[src/rtl/rv_pipe_pkg.sv]
// rv_pipe_pkg: shared definitions for the 5-stage RISC-V pipeline control.
//   FWD_RF / FWD_WB / FWD_MEM : operand mux select encodings used by the EX
//                               muxes and by the forwarding controller.
//   stage_t                   : destination/source metadata carried by each
//                               shadow pipeline stage.
//   stage_match()             : true when a stage will write a register that
//                               a used source reads (x0 never matches).
package rv_pipe_pkg;

  localparam int RV_REG_W = 5;

  localparam logic [1:0] FWD_RF  = 2'b00;
  localparam logic [1:0] FWD_WB  = 2'b01;
  localparam logic [1:0] FWD_MEM = 2'b10;

  typedef struct packed {
    logic                valid;
    logic [RV_REG_W-1:0] rs1;
    logic [RV_REG_W-1:0] rs2;
    logic                rs1_used;
    logic                rs2_used;
    logic [RV_REG_W-1:0] rd;
    logic                regwrite;
    logic                memread;
  } stage_t;

  function automatic logic stage_match(input stage_t              s,
                                       input logic [RV_REG_W-1:0] r,
                                       input logic                used);
    return s.valid && s.regwrite && (s.rd != '0) && (s.rd == r) && used;
  endfunction

endpackage

[src/rtl/fwd_sel_cmp.sv]
// fwd_sel_cmp: per-operand forwarding priority comparator.
//   ex_valid_i : EX shadow entry holds a real instruction
//   src_i      : source register index read by the EX instruction
//   src_used_i : that source is actually read
//   mem_i      : MEM shadow entry
//   wb_i       : WB shadow entry
//   sel_o      : operand mux select (FWD_MEM beats FWD_WB beats FWD_RF)
module fwd_sel_cmp
  import rv_pipe_pkg::*;
(
  input  logic                ex_valid_i,
  input  logic [RV_REG_W-1:0] src_i,
  input  logic                src_used_i,
  input  stage_t              mem_i,
  input  stage_t              wb_i,
  output logic [1:0]          sel_o
);

  // MEM holds the youngest producer, so it is checked first.
  always_comb begin
    sel_o = FWD_RF;
    if (ex_valid_i) begin
      if (stage_match(mem_i, src_i, src_used_i)) begin
        sel_o = FWD_MEM;
      end else if (stage_match(wb_i, src_i, src_used_i)) begin
        sel_o = FWD_WB;
      end
    end
  end

endmodule

[src/rtl/rv_fwd_ctrl.sv]
// rv_fwd_ctrl: forwarding and load-use hazard controller for the 5-stage
// RISC-V pipeline.
//   clk_i, rst_i            : clock, asynchronous active-low reset
//   id_*                    : metadata of the instruction currently in ID
//   flush_i                 : branch/jump taken in EX, squash the ID instruction
//   stall_o                 : hold PC and IF/ID, inject a bubble into EX
//   fwd_a_o, fwd_b_o        : EX operand mux selects (registered state only)
//   stall_cnt_o             : saturating count of stall cycles
// REG_W must equal rv_pipe_pkg::RV_REG_W, which sizes the shadow entries.
module rv_fwd_ctrl
  import rv_pipe_pkg::*;
#(
  parameter int REG_W = RV_REG_W,
  parameter int CNT_W = 16
) (
  input  logic             clk_i,
  input  logic             rst_i,
  input  logic             id_valid_i,
  input  logic [REG_W-1:0] id_rs1_i,
  input  logic [REG_W-1:0] id_rs2_i,
  input  logic             id_rs1_used_i,
  input  logic             id_rs2_used_i,
  input  logic [REG_W-1:0] id_rd_i,
  input  logic             id_regwrite_i,
  input  logic             id_memread_i,
  input  logic             flush_i,
  output logic             stall_o,
  output logic [1:0]       fwd_a_o,
  output logic [1:0]       fwd_b_o,
  output logic [CNT_W-1:0] stall_cnt_o
);

  stage_t           id_entry;
  stage_t           ex_d, ex_q;
  stage_t           mem_d, mem_q;
  stage_t           wb_d, wb_q;
  logic [CNT_W-1:0] stall_cnt_d, stall_cnt_q;
  logic             ex_load_hit;

  always_comb begin
    id_entry          = '0;
    id_entry.valid    = id_valid_i;
    id_entry.rs1      = id_rs1_i;
    id_entry.rs2      = id_rs2_i;
    id_entry.rs1_used = id_rs1_used_i;
    id_entry.rs2_used = id_rs2_used_i;
    id_entry.rd       = id_rd_i;
    id_entry.regwrite = id_regwrite_i;
    id_entry.memread  = id_memread_i;
  end

  // Load in EX feeding the ID instruction: its data is only available from
  // WB, so one bubble lines the consumer up with the WB forward path.
  always_comb begin
    ex_load_hit = ex_q.memread &&
                  (stage_match(ex_q, id_rs1_i, id_rs1_used_i) ||
                   stage_match(ex_q, id_rs2_i, id_rs2_used_i));
    stall_o     = ex_load_hit && id_valid_i && !flush_i;
  end

  always_comb begin
    ex_d  = id_entry;
    mem_d = ex_q;
    wb_d  = mem_q;
    if (flush_i || stall_o) begin
      ex_d.valid = 1'b0;
    end
    stall_cnt_d = stall_cnt_q;
    if (stall_o && (stall_cnt_q != '1)) begin
      stall_cnt_d = stall_cnt_q + CNT_W'(1);
    end
  end

  // ---- ID -> EX -> MEM -> WB shadow stages ----
  always_ff @(posedge clk_i or negedge rst_i) begin
    if (!rst_i) begin
      ex_q        <= '0;
      mem_q       <= '0;
      wb_q        <= '0;
      stall_cnt_q <= '0;
    end else begin
      ex_q        <= ex_d;
      mem_q       <= mem_d;
      wb_q        <= wb_d;
      stall_cnt_q <= stall_cnt_d;
    end
  end

  assign stall_cnt_o = stall_cnt_q;

  fwd_sel_cmp u_fwd_a (
    .ex_valid_i (ex_q.valid),
    .src_i      (ex_q.rs1),
    .src_used_i (ex_q.rs1_used),
    .mem_i      (mem_q),
    .wb_i       (wb_q),
    .sel_o      (fwd_a_o)
  );

  fwd_sel_cmp u_fwd_b (
    .ex_valid_i (ex_q.valid),
    .src_i      (ex_q.rs2),
    .src_used_i (ex_q.rs2_used),
    .mem_i      (mem_q),
    .wb_i       (wb_q),
    .sel_o      (fwd_b_o)
  );

  // A load in MEM never has its data forwarded; the load-use bubble must
  // keep any dependent instruction out of EX until the load reaches WB.
  a_no_mem_load_fwd : assert property (@(posedge clk_i) disable iff (!rst_i)
    !(ex_q.valid && mem_q.memread &&
      (stage_match(mem_q, ex_q.rs1, ex_q.rs1_used) ||
       stage_match(mem_q, ex_q.rs2, ex_q.rs2_used))));

endmodule

[config.mk]
export PLATFORM = ihp-sg13g2
export DESIGN_NAME = rv_fwd_ctrl
export DESIGN_NICKNAME = d
export VERILOG_FILES = /design/src/rtl/rv_pipe_pkg.sv /design/src/rtl/fwd_sel_cmp.sv /design/src/rtl/rv_fwd_ctrl.sv
export SDC_FILE = /design/constraint.sdc
export NUM_CORES = 1
export LEC_CHECK = 0
export BUFFER_PORTS_ARGS = -buffer_cell sg13g2_buf_2
export CAP_MARGIN = 20
export CORE_ASPECT_RATIO = 1.5
export CORE_MARGIN = 20
export CORE_UTILIZATION = 50
export DETAILED_ROUTE_END_ITERATION = 8
export PLACE_DENSITY_LB_ADDON = 0.1
export SYNTH_ARGS = -nofsm -noshare
export SYNTH_HDL_FRONTEND = slang
export SYNTH_SLANG_ARGS = --single-unit
[constraint.sdc]
create_clock -name clk_i -period 1.1 [get_ports clk_i]
set_input_delay 0.11 -clock clk_i [delete_from_list [all_inputs] [get_ports clk_i]]
set_output_delay 0.11 -clock clk_i [all_outputs]
set_load 0.01 [all_outputs]
### Yosys cells after proc, flatten, opt, wreduce, memory -nomap -nowiden

Cells that the tools add are included.

| storage, ports and cells | value |
|---|---|
| bits in registers | 50 |
| input bits | 23 |
| memories | 0 |
| latch bits | 0 |
| memory bits (writable) | 0 |
| logic and storage cells | 58 |
| output and inout port bits | 21 |
| memory bits (read-only) | 0 |

| operators by class | value |
|---|---|
| muxes and demuxes | 7 |
| bitwise gates (word level) | 0 |
| div/mod/pow operators | 0 |
| reductions and logical operators | 28 |
| order comparisons | 0 |
| $mul | 0 |
| equality and inequality tests | 7 |
| add/subtract/negate cells | 1 |
| shifts and indexed selects | 0 |

Operator list:

| cell | count |
|---|---|
| == test 5 bit | 6 |
| logical AND 1 bit | 22 |
| adder 16 x 1 -> 16 bit, second input constant | 1 |
| inequality test 16 bit, second input constant | 1 |
| nonzero test 5 bit | 3 |
| two-way mux 2 bit | 4 |
| two-way mux 1 bit | 3 |
| logical OR 1 bit | 2 |
| logical NOT 1 bit | 1 |

### Depth between registers and ports, before layout

Gate-level depths: netlist (run 1).

| logic depth | value |
|---|---|
| depth after elaboration | 10 |
| mapped depth | 7 |
| depth with buffers taken out | 5 |

### By module

Synthesis (run 1) repeated with hierarchy kept, for this count alone.

| second synthesis, totals | value |
|---|---|
| cell total of the unflattened synthesis | 202 |
| area, all modules | 5,303.5 sq um |

By module, submodules not included:

| module | area an instance (sq um) | times used | seq. area each (sq um) | cells each |
|---|---|---|---|---|
| rv_fwd_ctrl | 4,755.5 | 1 | 3,723.1 | 156 |
| fwd_sel_cmp | 274.0 | 2 | 0.0 | 23 |

### Least setup slack after synthesis (run 1)

No wires, ideal clock.

| path | value |
|---|---|
| path kind | reg2reg |
| start point | reg stall_cnt_q[3] (netlist: stall_cnt_o[3]) |
| end point | reg stall_cnt_q[5] (netlist: stall_cnt_o[5]) |
| clock period less this slack | 1.097 ns |
| buffers on the path | 1 |
| cell stages (with the launch flop) | 7 |
| required time | 0.970 ns |
| setup time | 0.130 ns |
| slack | 0.003 ns |
| data arrival time | 0.967 ns |
| cell sequence | dfrbpq_1 -> and4_1 -> nand4_1 -> buf_2 -> nor2_2 -> nor4_1 -> xor2_1 |

| between the ends | value |
|---|---|
| cells in the longest elaborated chain, start to end | 2 |
| elaborated cells between the ends (all ways) | 3 |
| those cells by class | add/sub (1); eq/ne (1); reduce/logical (1) |

RTL lines:

| item | line | source |
|---|---|---|
| from (decl) | rv_fwd_ctrl.sv:37 | `logic [CNT_W-1:0] stall_cnt_d, stall_cnt_q;` |
| from (signal assigned) | rv_fwd_ctrl.sv:85 | `stall_cnt_q <= stall_cnt_d;` |
| parallel branches: the longest is 2 deep, another holds adder 16 x 1 -> 16 bit | - |  |

Parallel ways; which one is timed is not known.
A chain may end at the register's enable or synchronous reset.

### Worst setup path in the final report (run 1)

| path | value |
|---|---|
| start point | reg mem_q[4] in the netlist's numbering |
| end point | out fwd_b_o[1] |

| between the ends | value |
|---|---|
| cells in the longest elaborated chain, start to end | 6 |
| elaborated cells between the ends (all ways) | 7 |
| those cells by class | eq/ne (1); mux (2); reduce/logical (4) |

RTL lines:

| item | line | source |
|---|---|---|
| from (decl) | rv_fwd_ctrl.sv:35 | `stage_t mem_d, mem_q;` |
| from (signal assigned) | rv_fwd_ctrl.sv:83 | `mem_q <= mem_d;` |
| nonzero test 5 bit | rv_pipe_pkg.sv:30 | `return s.valid && s.regwrite && (s.rd != '0) && (s.rd == r) && used;` |
| logical AND 1 bit | rv_pipe_pkg.sv:30 |  |
| logical AND 1 bit * (2 in series) | rv_pipe_pkg.sv:30 |  |
| two-way mux 2 bit * | fwd_sel_cmp.sv:23 | `if (stage_match(mem_i, src_i, src_used_i)) begin` |
| two-way mux 2 bit * | fwd_sel_cmp.sv:22 | `if (ex_valid_i) begin` |
| to (decl) | rv_fwd_ctrl.sv:29 | `output logic [1:0] fwd_b_o,` |

Every way passes the cells marked *; elsewhere a longest branch is shown, timed or not.

==> flow_results.xml, run 1 <==
<?xml version="1.0" encoding="UTF-8"?>
<metrics>
  <group name="outcome">
    <metric name="outcome" unit="">finished with violations</metric>
    <metric name="violations" unit="">negative setup slack</metric>
  </group>
  <group name="sta">
    <metric name="postLayoutSetupSlackWorst" unit="ps">-164.5</metric>
    <metric name="slew-limit-headroom" unit="%">91.55</metric>
    <metric name="final_period_minus_worst_setup_slack" unit="ps">1264</metric>
    <metric name="setup-tns-final" unit="ps">-1800</metric>
    <metric name="fanout_violations" unit="">0</metric>
    <metric name="maxClockFrequency" unit="MHz">790.8</metric>
    <metric name="worstMarginPinSlew" unit="ps">211.9</metric>
    <metric name="report.final.slew_viol_count" unit="">0</metric>
    <metric name="grt_setup_unrepaired" unit="">true</metric>
    <metric name="fin_worst_skew" unit="ps">6.937</metric>
    <metric name="final-setup-viol-count" unit="">19</metric>
    <metric name="finalHoldViolCount" unit="">0</metric>
    <metric name="timing.final.crit_share" unit="%">115.0</metric>
  </group>
  <group name="cts">
    <metric name="worst_skew_pair.late_latency" unit="ps">240</metric>
    <metric name="clkTransAtPathRegs" unit="ps">50</metric>
    <metric name="clkSinkCount" unit="">50</metric>
    <metric name="ctsLongestPathBuffers" unit="">2</metric>
    <metric name="clock_tree_from_tritoncts" unit="">done</metric>
    <metric name="cts_made_buffers" unit="">9</metric>
    <metric name="h-tree-depth" unit="">3</metric>
    <metric name="clock_tree.root_cell" unit="">buf_4</metric>
  </group>
  <group name="worst_setup_path">
    <metric name="worst_r2r_path_depth" unit="">8</metric>
    <metric name="critPathMaxFanout" unit="">4</metric>
    <metric name="regToRegEndpoint" unit="">stall_cnt_o[8]</metric>
    <metric name="crit_path_cell_trace" unit="">buf_2, xor2_1, nor4_2, nand3_1, nor2_2, and2_1, buf_2</metric>
    <metric name="path_delay_family" unit="">simple AND/OR/NAND/NOR gates</metric>
    <metric name="worst-setup-path-type" unit="">reg2out</metric>
    <metric name="critical_path.endpoint_type" unit="">output port</metric>
    <metric name="setup.reg_to_reg.worst_slack" unit="ps">-130</metric>
    <metric name="max_stage_delay" unit="ps">200</metric>
    <metric name="r2r_start" unit="">ex_q[2]</metric>
    <metric name="crit_cells" unit="">7</metric>
    <metric name="crit_start_category" unit="">flop</metric>
    <metric name="worst_ep_arrival_time" unit="ps">1150</metric>
    <metric name="critical_path.most_common_cell" unit="">buf_2</metric>
    <metric name="setup.worst_path.start" unit="">mem_q[4]</metric>
    <metric name="timing.critical_path.slowest_stage_cell" unit="">dfrbpq_2</metric>
    <metric name="worst-path-buf-inv" unit="">2</metric>
    <metric name="critPathCapture" unit="">fwd_b_o[1]</metric>
    <metric name="worstPathRequired" unit="ps">990</metric>
  </group>
  <group name="route">
    <metric name="first_pass_iters" unit="">4</metric>
    <metric name="wl" unit="um">8612</metric>
    <metric name="via_count" unit="">1809</metric>
    <metric name="drt_drc_violations_left" unit="">0</metric>
    <metric name="route.antenna.remaining_nets" unit="">0</metric>
    <metric name="route.layer.metal2.wl" unit="um">5716</metric>
    <metric name="wl_per_cell" unit="um">27.96</metric>
    <metric name="metal4WireLength" unit="um">250</metric>
    <metric name="avgViaCountPerCell" unit="">5.873</metric>
    <metric name="uppermost_layer_routed" unit="">Metal4</metric>
    <metric name="routed-wl-metal3" unit="um">2645</metric>
    <metric name="detailedRoute.firstIterationViolations" unit="">79</metric>
  </group>
  <group name="cells_and_area">
    <metric name="ff_latch_area" unit="mm2">0.002482</metric>
    <metric name="final_layout_size_suffix_gt1_share" unit="%">38.64</metric>
    <metric name="multiInputGateArea" unit="mm2">0.001666</metric>
    <metric name="layout_area_growth_over_synthesis" unit="%">37.25</metric>
    <metric name="final_nets" unit="">327</metric>
    <metric name="antenna_cells" unit="">0</metric>
    <metric name="fillerInstances" unit="">340</metric>
  </group>
  <group name="die">
    <metric name="design.die.area" unit="mm2">0.01711</metric>
    <metric name="tap_cells" unit="">0</metric>
    <metric name="ioPinCount" unit="">44</metric>
    <metric name="fp.dieH" unit="um">150.5</metric>
    <metric name="design.core.area" unit="mm2">0.007773</metric>
    <metric name="initial_core_utilization" unit="%">52.38</metric>
    <metric name="std_cell_rows" unit="">28</metric>
    <metric name="die_extent_in_x" unit="um">113.7</metric>
  </group>
  <group name="logic_synthesis">
    <metric name="yosys.cell_count.top_type" unit="">dfrbpq_1</metric>
    <metric name="synthesis.area" unit="mm2">0.004072</metric>
    <metric name="synth-main-ff-cell" unit="">dfrbpq_1</metric>
    <metric name="synth_cell_type_count" unit="">25</metric>
    <metric name="ys_seq_area_share" unit="%">60.16</metric>
    <metric name="synth.top_cells.by_count" unit="">50 x dfrbpq_1, 34 x xor2_1, 13 x nor4_1, 11 x nand3_1, 9 x nand2_1</metric>
    <metric name="synth_warnings" unit="">1</metric>
    <metric name="synth_top_area_cell" unit="">dfrbpq_1</metric>
    <metric name="synth_area_leaders" unit="">dfrbpq_1 60%, xor2_1 12%, nor4_2 3.7%, nor4_1 3.5%, xnor2_1 2.9%</metric>
    <metric name="syn-num-nets" unit="">206</metric>
    <metric name="ys_ff_latch" unit="">50</metric>
    <metric name="netlist.area_leader.share" unit="%">60.16</metric>
    <metric name="synthesis.instances" unit="">183</metric>
    <metric name="avg_inst_size_synth" unit="um2">22.25</metric>
  </group>
  <group name="global_routing">
    <metric name="grt_overflow" unit="">0</metric>
    <metric name="first_global_vias" unit="">1846</metric>
    <metric name="largest_net_degree_at_the_start_of_global_routing" unit="">9</metric>
    <metric name="grt_first_pass_wirelength" unit="um">13120</metric>
    <metric name="antenna_found_initial" unit="">0</metric>
    <metric name="track_usage" unit="%">7.416</metric>
  </group>
  <group name="hold_path">
    <metric name="hold_path.class" unit="">in2reg</metric>
    <metric name="worst_hold_startpoint" unit="">flush_i</metric>
  </group>
  <group name="placement">
    <metric name="gp_congestion" unit="">0.5237</metric>
    <metric name="place.port_buffers" unit="">43</metric>
    <metric name="setup_slack_at_placement" unit="ps">-133.0</metric>
    <metric name="place.detailed.hpwl" unit="um">6403</metric>
  </group>
  <group name="run">
    <metric name="max_cap_viol_count" unit="">0</metric>
  </group>
  <group name="power">
    <metric name="peak_vdd_ir" unit="mV">8.376</metric>
    <metric name="leakage" unit="nW">176.7</metric>
    <metric name="power.density" unit="mW/mm2">619.1</metric>
  </group>
</metrics>
[per-layer routing]
layer	track usage (%)	vias up
Metal1	-	927
Metal2	23.33	837
Metal3	8.288	45
Metal4	0	0
Metal5	0	-
[kinds of logic after synthesis]
family,count (synthesis),synth area share (%)
and+or+nand+nor,76,19.74
AOI/OAI and AO/OA,4,0.9349
muxes,3,1.337
xor gates and xnor gates,42,14.97
DFF,50,60.16
buffers and inverters,8,2.852
[worst reg2reg max path, stage delays in order (launching register included)]
cell and delay [ps]:
dfrbpq_2 200, xor2_1 110, nor4_2 150, a22oi_1 100, buf_4 110, buf_2 90, buf_8 80, nor4_2 140
xor2_1 130
[worst min-delay path by stage]
stage               cells after the start  slack [ps]        to
finish                                  3          50  ex_q[19]
global route                            3          40  ex_q[19]
CTS                                     3          50  ex_q[19]
detailed placement                      0         200   wb_q[1]
global placement                        0         200  mem_q[1]
floorplan                               0         140   ex_q[0]
[per-stage QoR]
| step | utilization (%) | total power, mW | hold WS [ps] | cells | cell area, um2 |
|---|---|---|---|---|---|
| after floorplan | - | 2.601 | 142.2 | 183 | 4072 |
| after detailed placement | 60.53 | 2.694 | 198.9 | 260 | 4705 |
| final | 71.90 | 3.460 | 52.28 | 308 | 5588 |
| after global routing | 71.90 | 3.551 | 37.16 | 308 | 5588 |
| after CTS | 70.35 | 3.460 | 45.73 | 305 | 5469 |
| after global placement | 60.53 | 2.686 | 195.9 | 260 | 4705 |
[registers in the layout, summed over array words and instances (netlist names)]
register,flops
ex_q,20
mem_q,7
stall_cnt_o,16
wb_q,7
[where the power goes]
part           switching (mW)  internal, mW
Clock                   0.393         0.318
Combinational          0.0996         0.135
Sequential             0.0352          2.48
Total                   0.528          2.93
[layout by cell type, fill, tap and decap left out, drive strengths merged]
| cell type | netlist | layout |
|---|---|---|
| buf | 6 | 106 |
| dfrbpq | 50 | 50 |
| xor2 | 34 | 34 |
| nor4 | 20 | 20 |
| dlygate4sd3 | 0 | 19 |
| nand3 | 11 | 11 |
| nand2 | 9 | 9 |
| xnor2 | 8 | 8 |
| inv | 2 | 8 |
| nor3 | 8 | 8 |
| nor2 | 7 | 7 |
| nand2b | 5 | 5 |
| nand4 | 4 | 4 |
| and2 | 4 | 4 |
| and4 | 3 | 3 |
| mux2 | 3 | 3 |
| o21ai | 3 | 3 |
| nor2b | 2 | 2 |
| or2 | 2 | 2 |
| a22oi | 1 | 1 |
| and3 | 1 | 1 |
[repair_timing]
| action | in CTS | in global routing |
|---|---|---|
| resized for setup | 36 | 19 |
| hold endpoints to repair | 19 | 0 |
| setup buffers | 13 | 4 |
| endpoints found under the setup margin | 21 | 22 |
| gates cloned | 0 | 0 |
| hold buffers | 19 | 0 |
| pin swaps | 32 | 12 |
[cell type report]
class,instances,area share (%)
repair buffers,116,22.66
clock buffers,9,2.338
multi-input cells,125,29.81
flip-flops and latches,50,44.42
clock inverters,6,0.5844
inverters,2,0.1948
Power figures use the tool's default switching activity.
==> run 2, diff against run 1 <==
--- a/config.mk
+++ b/config.mk
@@ -5,7 +5,7 @@
 export SDC_FILE = /design/constraint.sdc
 export NUM_CORES = 1
 export LEC_CHECK = 0
-export BUFFER_PORTS_ARGS = -buffer_cell sg13g2_buf_2
+export BUFFER_PORTS_ARGS = -buffer_cell sg13g2_buf_4
 export CAP_MARGIN = 20
 export CORE_ASPECT_RATIO = 1.5
 export CORE_MARGIN = 20
==> run 2 against run 1 <==
  * The flow still finishes with violations (negative setup slack)
  * Via count decreased by 0.88%
  * Global-route usage decreased by 0.20 points
  * Non-clock buffer count increased by 8
  * Clock power decreased by 1%
  * Sequential share of layout area decreased by 2.2 points
  * Critical path type unchanged
  * Sequential cell count unchanged
  * Highest routed layer unchanged
  * Worst setup slack got worse by 60 ps
  * Register-to-register slack about the same
==> flow_results.xml, run 2 (synthesized netlist as in run 1, its figures left out) <==
<?xml version="1.0" encoding="UTF-8"?>
<metrics>
  <group name="outcome">
    <metric name="outcome" unit="">finished with violations</metric>
    <metric name="violations" unit="">negative setup slack</metric>
  </group>
  <group name="power">
    <metric name="total_power_after_layout" unit="mW">3.474</metric>
    <metric name="share_seq_of_total_power" unit="%">72.4</metric>
    <metric name="power.density" unit="mW/mm2">590.5</metric>
    <metric name="peak_vdd_ir" unit="mV">3.505</metric>
    <metric name="cell_internal_pwr" unit="mW">2.951</metric>
    <metric name="part_of_the_total_power_dissipated_in_the_clock_network" unit="%">20.2</metric>
    <metric name="leakage" unit="nW">170.8</metric>
    <metric name="p_sw_share" unit="%">15.06</metric>
    <metric name="power_switching" unit="uW">523.1</metric>
    <metric name="combinationalPowerShare" unit="%">7.4</metric>
  </group>
  <group name="die">
    <metric name="initial_core_utilization" unit="%">52.38</metric>
    <metric name="ioPinCount" unit="">44</metric>
    <metric name="design.die.area" unit="mm2">0.01711</metric>
    <metric name="fp.dieH" unit="um">150.5</metric>
    <metric name="tap_cells" unit="">0</metric>
    <metric name="die_extent_in_x" unit="um">113.7</metric>
    <metric name="std_cell_rows" unit="">28</metric>
    <metric name="design.core.area" unit="mm2">0.007773</metric>
  </group>
  <group name="cells_and_area">
    <metric name="antenna_cells" unit="">0</metric>
    <metric name="fin_area" unit="mm2">0.005884</metric>
    <metric name="final_cell_mix" unit="">53 x buf_4, 46 x buf_1, 34 x xor2_1</metric>
    <metric name="final_core_util" unit="%">75.70</metric>
    <metric name="layout_commonest_cell" unit="">buf_4</metric>
    <metric name="final_cell_count_no_fill" unit="">316</metric>
    <metric name="largest_register_ffs" unit="">20</metric>
    <metric name="final_layout_size_suffix_gt1_share" unit="%">37.03</metric>
    <metric name="fillerInstances" unit="">300</metric>
    <metric name="layout_area_growth_over_synthesis" unit="%">44.52</metric>
    <metric name="final_nets" unit="">335</metric>
    <metric name="largest_register" unit="">ex_q</metric>
  </group>
  <group name="worst_setup_path">
    <metric name="worst-setup-path-type" unit="">reg2out</metric>
    <metric name="crit_path_cell_trace" unit="">xor2_1, nor4_2, nand3_1, nor2_2, buf_1, nor3_2, buf_4</metric>
    <metric name="max_stage_delay" unit="ps">200</metric>
    <metric name="timing.critical_path.slowest_stage_cell" unit="">dfrbpq_2</metric>
    <metric name="critical_path.endpoint_type" unit="">output port</metric>
    <metric name="crit_start_category" unit="">flop</metric>
    <metric name="setup.worst_path.start" unit="">mem_q[5]</metric>
    <metric name="critPathMaxFanout" unit="">4</metric>
    <metric name="worst-path-buf-inv" unit="">2</metric>
    <metric name="worstPathRequired" unit="ps">990</metric>
    <metric name="r2r_start" unit="">ex_q[5]</metric>
    <metric name="path_delay_family" unit="">simple AND/OR/NAND/NOR gates</metric>
    <metric name="worst_ep_arrival_time" unit="ps">1210</metric>
  </group>
  <group name="global_routing">
    <metric name="grt_first_pass_wirelength" unit="um">12950</metric>
    <metric name="grt_overflow" unit="">0</metric>
    <metric name="antenna_found_initial" unit="">0</metric>
    <metric name="largest_net_degree_at_the_start_of_global_routing" unit="">9</metric>
    <metric name="first_global_vias" unit="">1811</metric>
    <metric name="track_usage" unit="%">7.219</metric>
  </group>
  <group name="route">
    <metric name="wl" unit="um">8728</metric>
    <metric name="detailedRoute.firstIterationViolations" unit="">69</metric>
    <metric name="route.antenna.remaining_nets" unit="">0</metric>
    <metric name="first_pass_iters" unit="">5</metric>
    <metric name="drt_drc_violations_left" unit="">0</metric>
    <metric name="via_count" unit="">1793</metric>
    <metric name="wl_per_cell" unit="um">27.62</metric>
    <metric name="avgViaCountPerCell" unit="">5.674</metric>
  </group>
  <group name="sta">
    <metric name="grt_setup_unrepaired" unit="">true</metric>
    <metric name="report.final.slew_viol_count" unit="">0</metric>
    <metric name="worstMarginPinSlew" unit="ps">211.6</metric>
    <metric name="finalHoldViolCount" unit="">0</metric>
    <metric name="setup-tns-final" unit="ps">-2062</metric>
    <metric name="fin_worst_skew" unit="ps">6.732</metric>
    <metric name="slew-limit-headroom" unit="%">91.56</metric>
    <metric name="finalHoldWorstSlack" unit="ps">81.44</metric>
    <metric name="fanout_violations" unit="">0</metric>
    <metric name="postLayoutSetupSlackWorst" unit="ps">-224.3</metric>
    <metric name="maxClockFrequency" unit="MHz">755.1</metric>
    <metric name="timing.final.crit_share" unit="%">120.4</metric>
    <metric name="final-setup-viol-count" unit="">21</metric>
    <metric name="final_period_minus_worst_setup_slack" unit="ps">1324</metric>
  </group>
  <group name="cts">
    <metric name="ctsLongestPathBuffers" unit="">2</metric>
    <metric name="clock_tree_from_tritoncts" unit="">done</metric>
    <metric name="h-tree-depth" unit="">3</metric>
    <metric name="clock_tree.root_cell" unit="">buf_4</metric>
    <metric name="cts_made_buffers" unit="">9</metric>
    <metric name="clkTransAtPathRegs" unit="ps">50</metric>
    <metric name="worst_skew_pair.late_latency" unit="ps">230</metric>
    <metric name="clkSinkCount" unit="">50</metric>
  </group>
  <group name="placement">
    <metric name="placedInstanceArea" unit="mm2">0.004921</metric>
    <metric name="place.port_buffers" unit="">43</metric>
    <metric name="setup_slack_at_placement" unit="ps">-178.6</metric>
    <metric name="dpl.cell_count" unit="">261</metric>
    <metric name="place.detailed.hpwl" unit="um">6302</metric>
    <metric name="gp_congestion" unit="">0.5144</metric>
  </group>
  <group name="run">
    <metric name="max_cap_viol_count" unit="">0</metric>
  </group>
  <group name="hold_path">
    <metric name="hold_path.class" unit="">in2reg</metric>
    <metric name="worst_hold_startpoint" unit="">flush_i</metric>
  </group>
</metrics>
[run 2: cell types whose count changed in the layout (fill, tap and decap cells not counted), sizes merged]
cell and change:
buf +8
[run 2: tightest hold or removal path: stages]
cell and delay, ps:
buf_4 60, nor2b_1 40, nor2b_1 70
[run 2: final timing paths]
| check | cells after the start | slack [ps] | end |
|---|---|---|---|
| max in group asynchronous | 3 | 650 | ex_q[16] |
| worst min-delay path | 3 | 80 | ex_q[19] |
| worst max register to register | 8 | -140 | stall_cnt_o[8] |
| min in group asynchronous | 1 | 100 | stall_cnt_o[13] |
| worst min register to register | 0 | 210 | mem_q[1] |
| worst max-delay path | 7 | -220 | fwd_a_o[0] |
[run 2: final cells by class]
cell class                 count  area (um2)  area share, %
sequential                    50        2484          42.21
multi-input combinational    125        1684          28.62
clock buffer                   9       130.6          2.220
clock inverter                 6       32.66         0.5550
timing repair buffer         124        1542          26.21
inverter                       2       10.89         0.1850
[run 2: power groups by stage]
stage | Sequential [mW] | Clock [mW] | Combinational, mW
4_1_cts | 2.51 | 0.719 | 0.246
3_5_place_dp | 2.53 | 0 | 0.179
3_3_place_gp | 2.53 | 0 | 0.175
5_1_grt | 2.52 | 0.786 | 0.271
6_report | 2.52 | 0.703 | 0.256
2_1_floorplan | 2.52 | 0 | 0.0771
[run 2: repair_timing]
item,4_1_cts,5_1_grt
setup buffers,14,9
gates cloned,0,0
hold buffers,19,0
pin swaps,41,23
gates resized for setup,44,14
setup endpoints to repair,22,21
endpoints found under the hold margin,19,0
[run 2: per-layer routing]
metal	routed length, um	up-vias	GRT usage (%)
Metal4	190	0	0
Metal2	5808	815	23.02
Metal1	-	945	-
Metal5	0	-	0
Metal3	2728	33	7.836
==> run 3, diff against run 2 <==
--- a/config.mk
+++ b/config.mk
@@ -8,7 +8,6 @@
 export BUFFER_PORTS_ARGS = -buffer_cell sg13g2_buf_4
 export CAP_MARGIN = 20
 export CORE_ASPECT_RATIO = 1.5
-export CORE_MARGIN = 20
 export CORE_UTILIZATION = 50
 export DETAILED_ROUTE_END_ITERATION = 8
 export PLACE_DENSITY_LB_ADDON = 0.1
==> run 3 against run 2 <==
  * The run still ends with negative setup slack unresolved
  * Clock power is 2% higher
  * Register-to-register slack worse by 20 ps
  * Power is 0.38% higher
  * Core utilization is 1.1 points higher
  * Worst hold slack worse by 12 ps
  * Cell count is 1.6% lower
  * Final area is 0.74% higher
  * Sequential cell count stayed put
  * Non-clock buffer count is 5 lower
  * Combinational power is 5% higher
  * Critical endpoint is now stall_o
  * Largest power group unchanged
  * Highest routed layer is now Metal5
==> flow_results.xml, run 3 (synthesized netlist as in run 1, its figures left out) <==
<?xml version="1.0" encoding="UTF-8"?>
<metrics>
  <group name="cells_and_area">
    <metric name="layout_area_growth_over_synthesis" unit="%">45.59</metric>
    <metric name="largest_register_ffs" unit="">20</metric>
    <metric name="multiInputGateArea" unit="mm2">0.001693</metric>
    <metric name="final_layout_size_suffix_gt1_share" unit="%">37.30</metric>
    <metric name="final_nets" unit="">330</metric>
    <metric name="final_cell_mix" unit="">56 x buf_4, 44 x dfrbpq_1, 34 x xor2_1</metric>
    <metric name="final_core_util" unit="%">76.76</metric>
    <metric name="fillerInstances" unit="">295</metric>
    <metric name="antenna_cells" unit="">0</metric>
    <metric name="layout_commonest_cell" unit="">buf_4</metric>
    <metric name="fin_area" unit="mm2">0.005928</metric>
    <metric name="ff_latch_area" unit="mm2">0.002460</metric>
    <metric name="largest_register" unit="">ex_q</metric>
  </group>
  <group name="cts">
    <metric name="clock_tree.root_cell" unit="">buf_4</metric>
    <metric name="clkTransAtPathRegs" unit="ps">50</metric>
    <metric name="ctsLongestPathBuffers" unit="">2</metric>
    <metric name="worst_skew_pair.late_latency" unit="ps">230</metric>
    <metric name="cts_made_buffers" unit="">9</metric>
    <metric name="h-tree-depth" unit="">3</metric>
    <metric name="clkSinkCount" unit="">50</metric>
    <metric name="clock_tree_from_tritoncts" unit="">done</metric>
  </group>
  <group name="sta">
    <metric name="finalHoldWorstSlack" unit="ps">69.25</metric>
    <metric name="setup-tns-final" unit="ps">-2357</metric>
    <metric name="fanout_violations" unit="">0</metric>
    <metric name="slew-limit-headroom" unit="%">90.87</metric>
    <metric name="maxClockFrequency" unit="MHz">749.9</metric>
    <metric name="timing.final.crit_share" unit="%">121.2</metric>
    <metric name="final-setup-viol-count" unit="">22</metric>
    <metric name="report.final.slew_viol_count" unit="">0</metric>
    <metric name="finalHoldViolCount" unit="">0</metric>
    <metric name="worstMarginPinSlew" unit="ps">229.0</metric>
    <metric name="fin_worst_skew" unit="ps">10.09</metric>
    <metric name="final_period_minus_worst_setup_slack" unit="ps">1333</metric>
    <metric name="postLayoutSetupSlackWorst" unit="ps">-233.5</metric>
    <metric name="grt_setup_unrepaired" unit="">true</metric>
  </group>
  <group name="power">
    <metric name="peak_vdd_ir" unit="mV">3.117</metric>
    <metric name="power.density" unit="mW/mm2">588.3</metric>
    <metric name="leakage" unit="nW">165.6</metric>
    <metric name="total_power_after_layout" unit="mW">3.488</metric>
  </group>
  <group name="die">
    <metric name="std_cell_rows" unit="">28</metric>
    <metric name="die_extent_in_x" unit="um">108.7</metric>
    <metric name="design.die.area" unit="mm2">0.01582</metric>
    <metric name="initial_core_utilization" unit="%">52.73</metric>
    <metric name="ioPinCount" unit="">44</metric>
    <metric name="fp.dieH" unit="um">145.5</metric>
    <metric name="tap_cells" unit="">0</metric>
    <metric name="design.core.area" unit="mm2">0.007722</metric>
  </group>
  <group name="global_routing">
    <metric name="first_global_vias" unit="">1837</metric>
    <metric name="grt_overflow" unit="">0</metric>
    <metric name="largest_net_degree_at_the_start_of_global_routing" unit="">9</metric>
    <metric name="track_usage" unit="%">7.850</metric>
    <metric name="grt_first_pass_wirelength" unit="um">13150</metric>
    <metric name="antenna_found_initial" unit="">0</metric>
  </group>
  <group name="route">
    <metric name="avgViaCountPerCell" unit="">6.055</metric>
    <metric name="detailedRoute.firstIterationViolations" unit="">154</metric>
    <metric name="wl_per_cell" unit="um">28.27</metric>
    <metric name="drt_drc_violations_left" unit="">0</metric>
    <metric name="via_count" unit="">1883</metric>
    <metric name="first_pass_iters" unit="">4</metric>
    <metric name="route.antenna.remaining_nets" unit="">0</metric>
    <metric name="wl" unit="um">8793</metric>
  </group>
  <group name="worst_setup_path">
    <metric name="critPathMaxFanout" unit="">3</metric>
    <metric name="crit_start_category" unit="">flop</metric>
    <metric name="worst_r2r_path_depth" unit="">9</metric>
    <metric name="worst_ep_arrival_time" unit="ps">1220</metric>
    <metric name="setup.reg_to_reg.worst_slack" unit="ps">-160</metric>
    <metric name="worst-setup-path-type" unit="">reg2out</metric>
    <metric name="critical_path.endpoint_type" unit="">output port</metric>
    <metric name="worstPathRequired" unit="ps">990</metric>
  </group>
  <group name="outcome">
    <metric name="outcome" unit="">finished with violations</metric>
    <metric name="violations" unit="">negative setup slack</metric>
  </group>
  <group name="placement">
    <metric name="placedInstanceArea" unit="mm2">0.005022</metric>
    <metric name="gp_congestion" unit="">0.4926</metric>
    <metric name="place.detailed.hpwl" unit="um">6342</metric>
    <metric name="place.port_buffers" unit="">43</metric>
  </group>
  <group name="hold_path">
    <metric name="min_path_cells" unit="">3</metric>
    <metric name="hold_path.class" unit="">in2reg</metric>
  </group>
  <group name="run">
    <metric name="max_cap_viol_count" unit="">0</metric>
  </group>
</metrics>
-- run 3: cell count changes in the layout (fill, tap and decap cells not counted), sizes merged --
| cell | previous run | this run |
|---|---|---|
| buf | 114 | 109 |
-- run 3: cell type report --
class | count | share of cell area [%]
repair buffers | 119 | 27.00
clock inverters | 6 | 0.5510
inverters | 2 | 0.1837
clock buffers | 9 | 2.204
multi-input cells | 125 | 28.56
flip-flops and latches | 50 | 41.51
-- run 3: path summary, 6_finish.rpt --
kind	from	end
max in group asynchronous	rst_i	ex_q[13]
setup reg to reg	ex_q[5]	stall_cnt_o[14]
min in group asynchronous	rst_i	stall_cnt_o[15]
hold reg to reg	mem_q[19]	wb_q[19]
hold / removal	flush_i	ex_q[19]
setup / recovery	ex_q[5]	stall_o
-- run 3: layer usage --
layer | wire [um] | vias up | global-route usage (%)
Metal3 | 2749 | 62 | 8.801
Metal4 | 511 | 2 | 0.6339
Metal1 | - | 944 | -
Metal5 | 1 | - | 0
Metal2 | 5530 | 875 | 24.21
-- run 3: per-stage QoR --
stage / worst slack (ps) / std cells
after global routing: -330.5 / 311
final: -233.5 / 311
after CTS: -240.2 / 309
after floorplan: 3.317 / 183
after detailed placement: -144.3 / 268
after global placement: -90.65 / 268
-- run 3: timing repair --
| item | CTS | global route |
|---|---|---|
| hold buffers | 19 | 0 |
| pin swaps | 27 | 28 |
| endpoints found under the hold margin | 19 | 0 |
| endpoints found under the setup margin | 21 | 22 |
| gates resized for setup | 31 | 20 |
| setup buffers | 7 | 4 |
-- run 3: report_power, final --
group          switching (mW)  total [mW]  internal [mW]
Sequential             0.0339        2.50           2.47
Clock                   0.397       0.715          0.318
Combinational           0.102       0.268          0.166
Total                   0.533        3.49           2.95
-- run 3: critical path, stage by stage (launching register included) --
cell and delay (ps):
dfrbpq_2 200, buf_8 80, xor2_1 110, nor4_2 110
a22oi_1 80, buf_4 100, buf_8 80, buf_8 70
nor2_2 80, buf_8 100
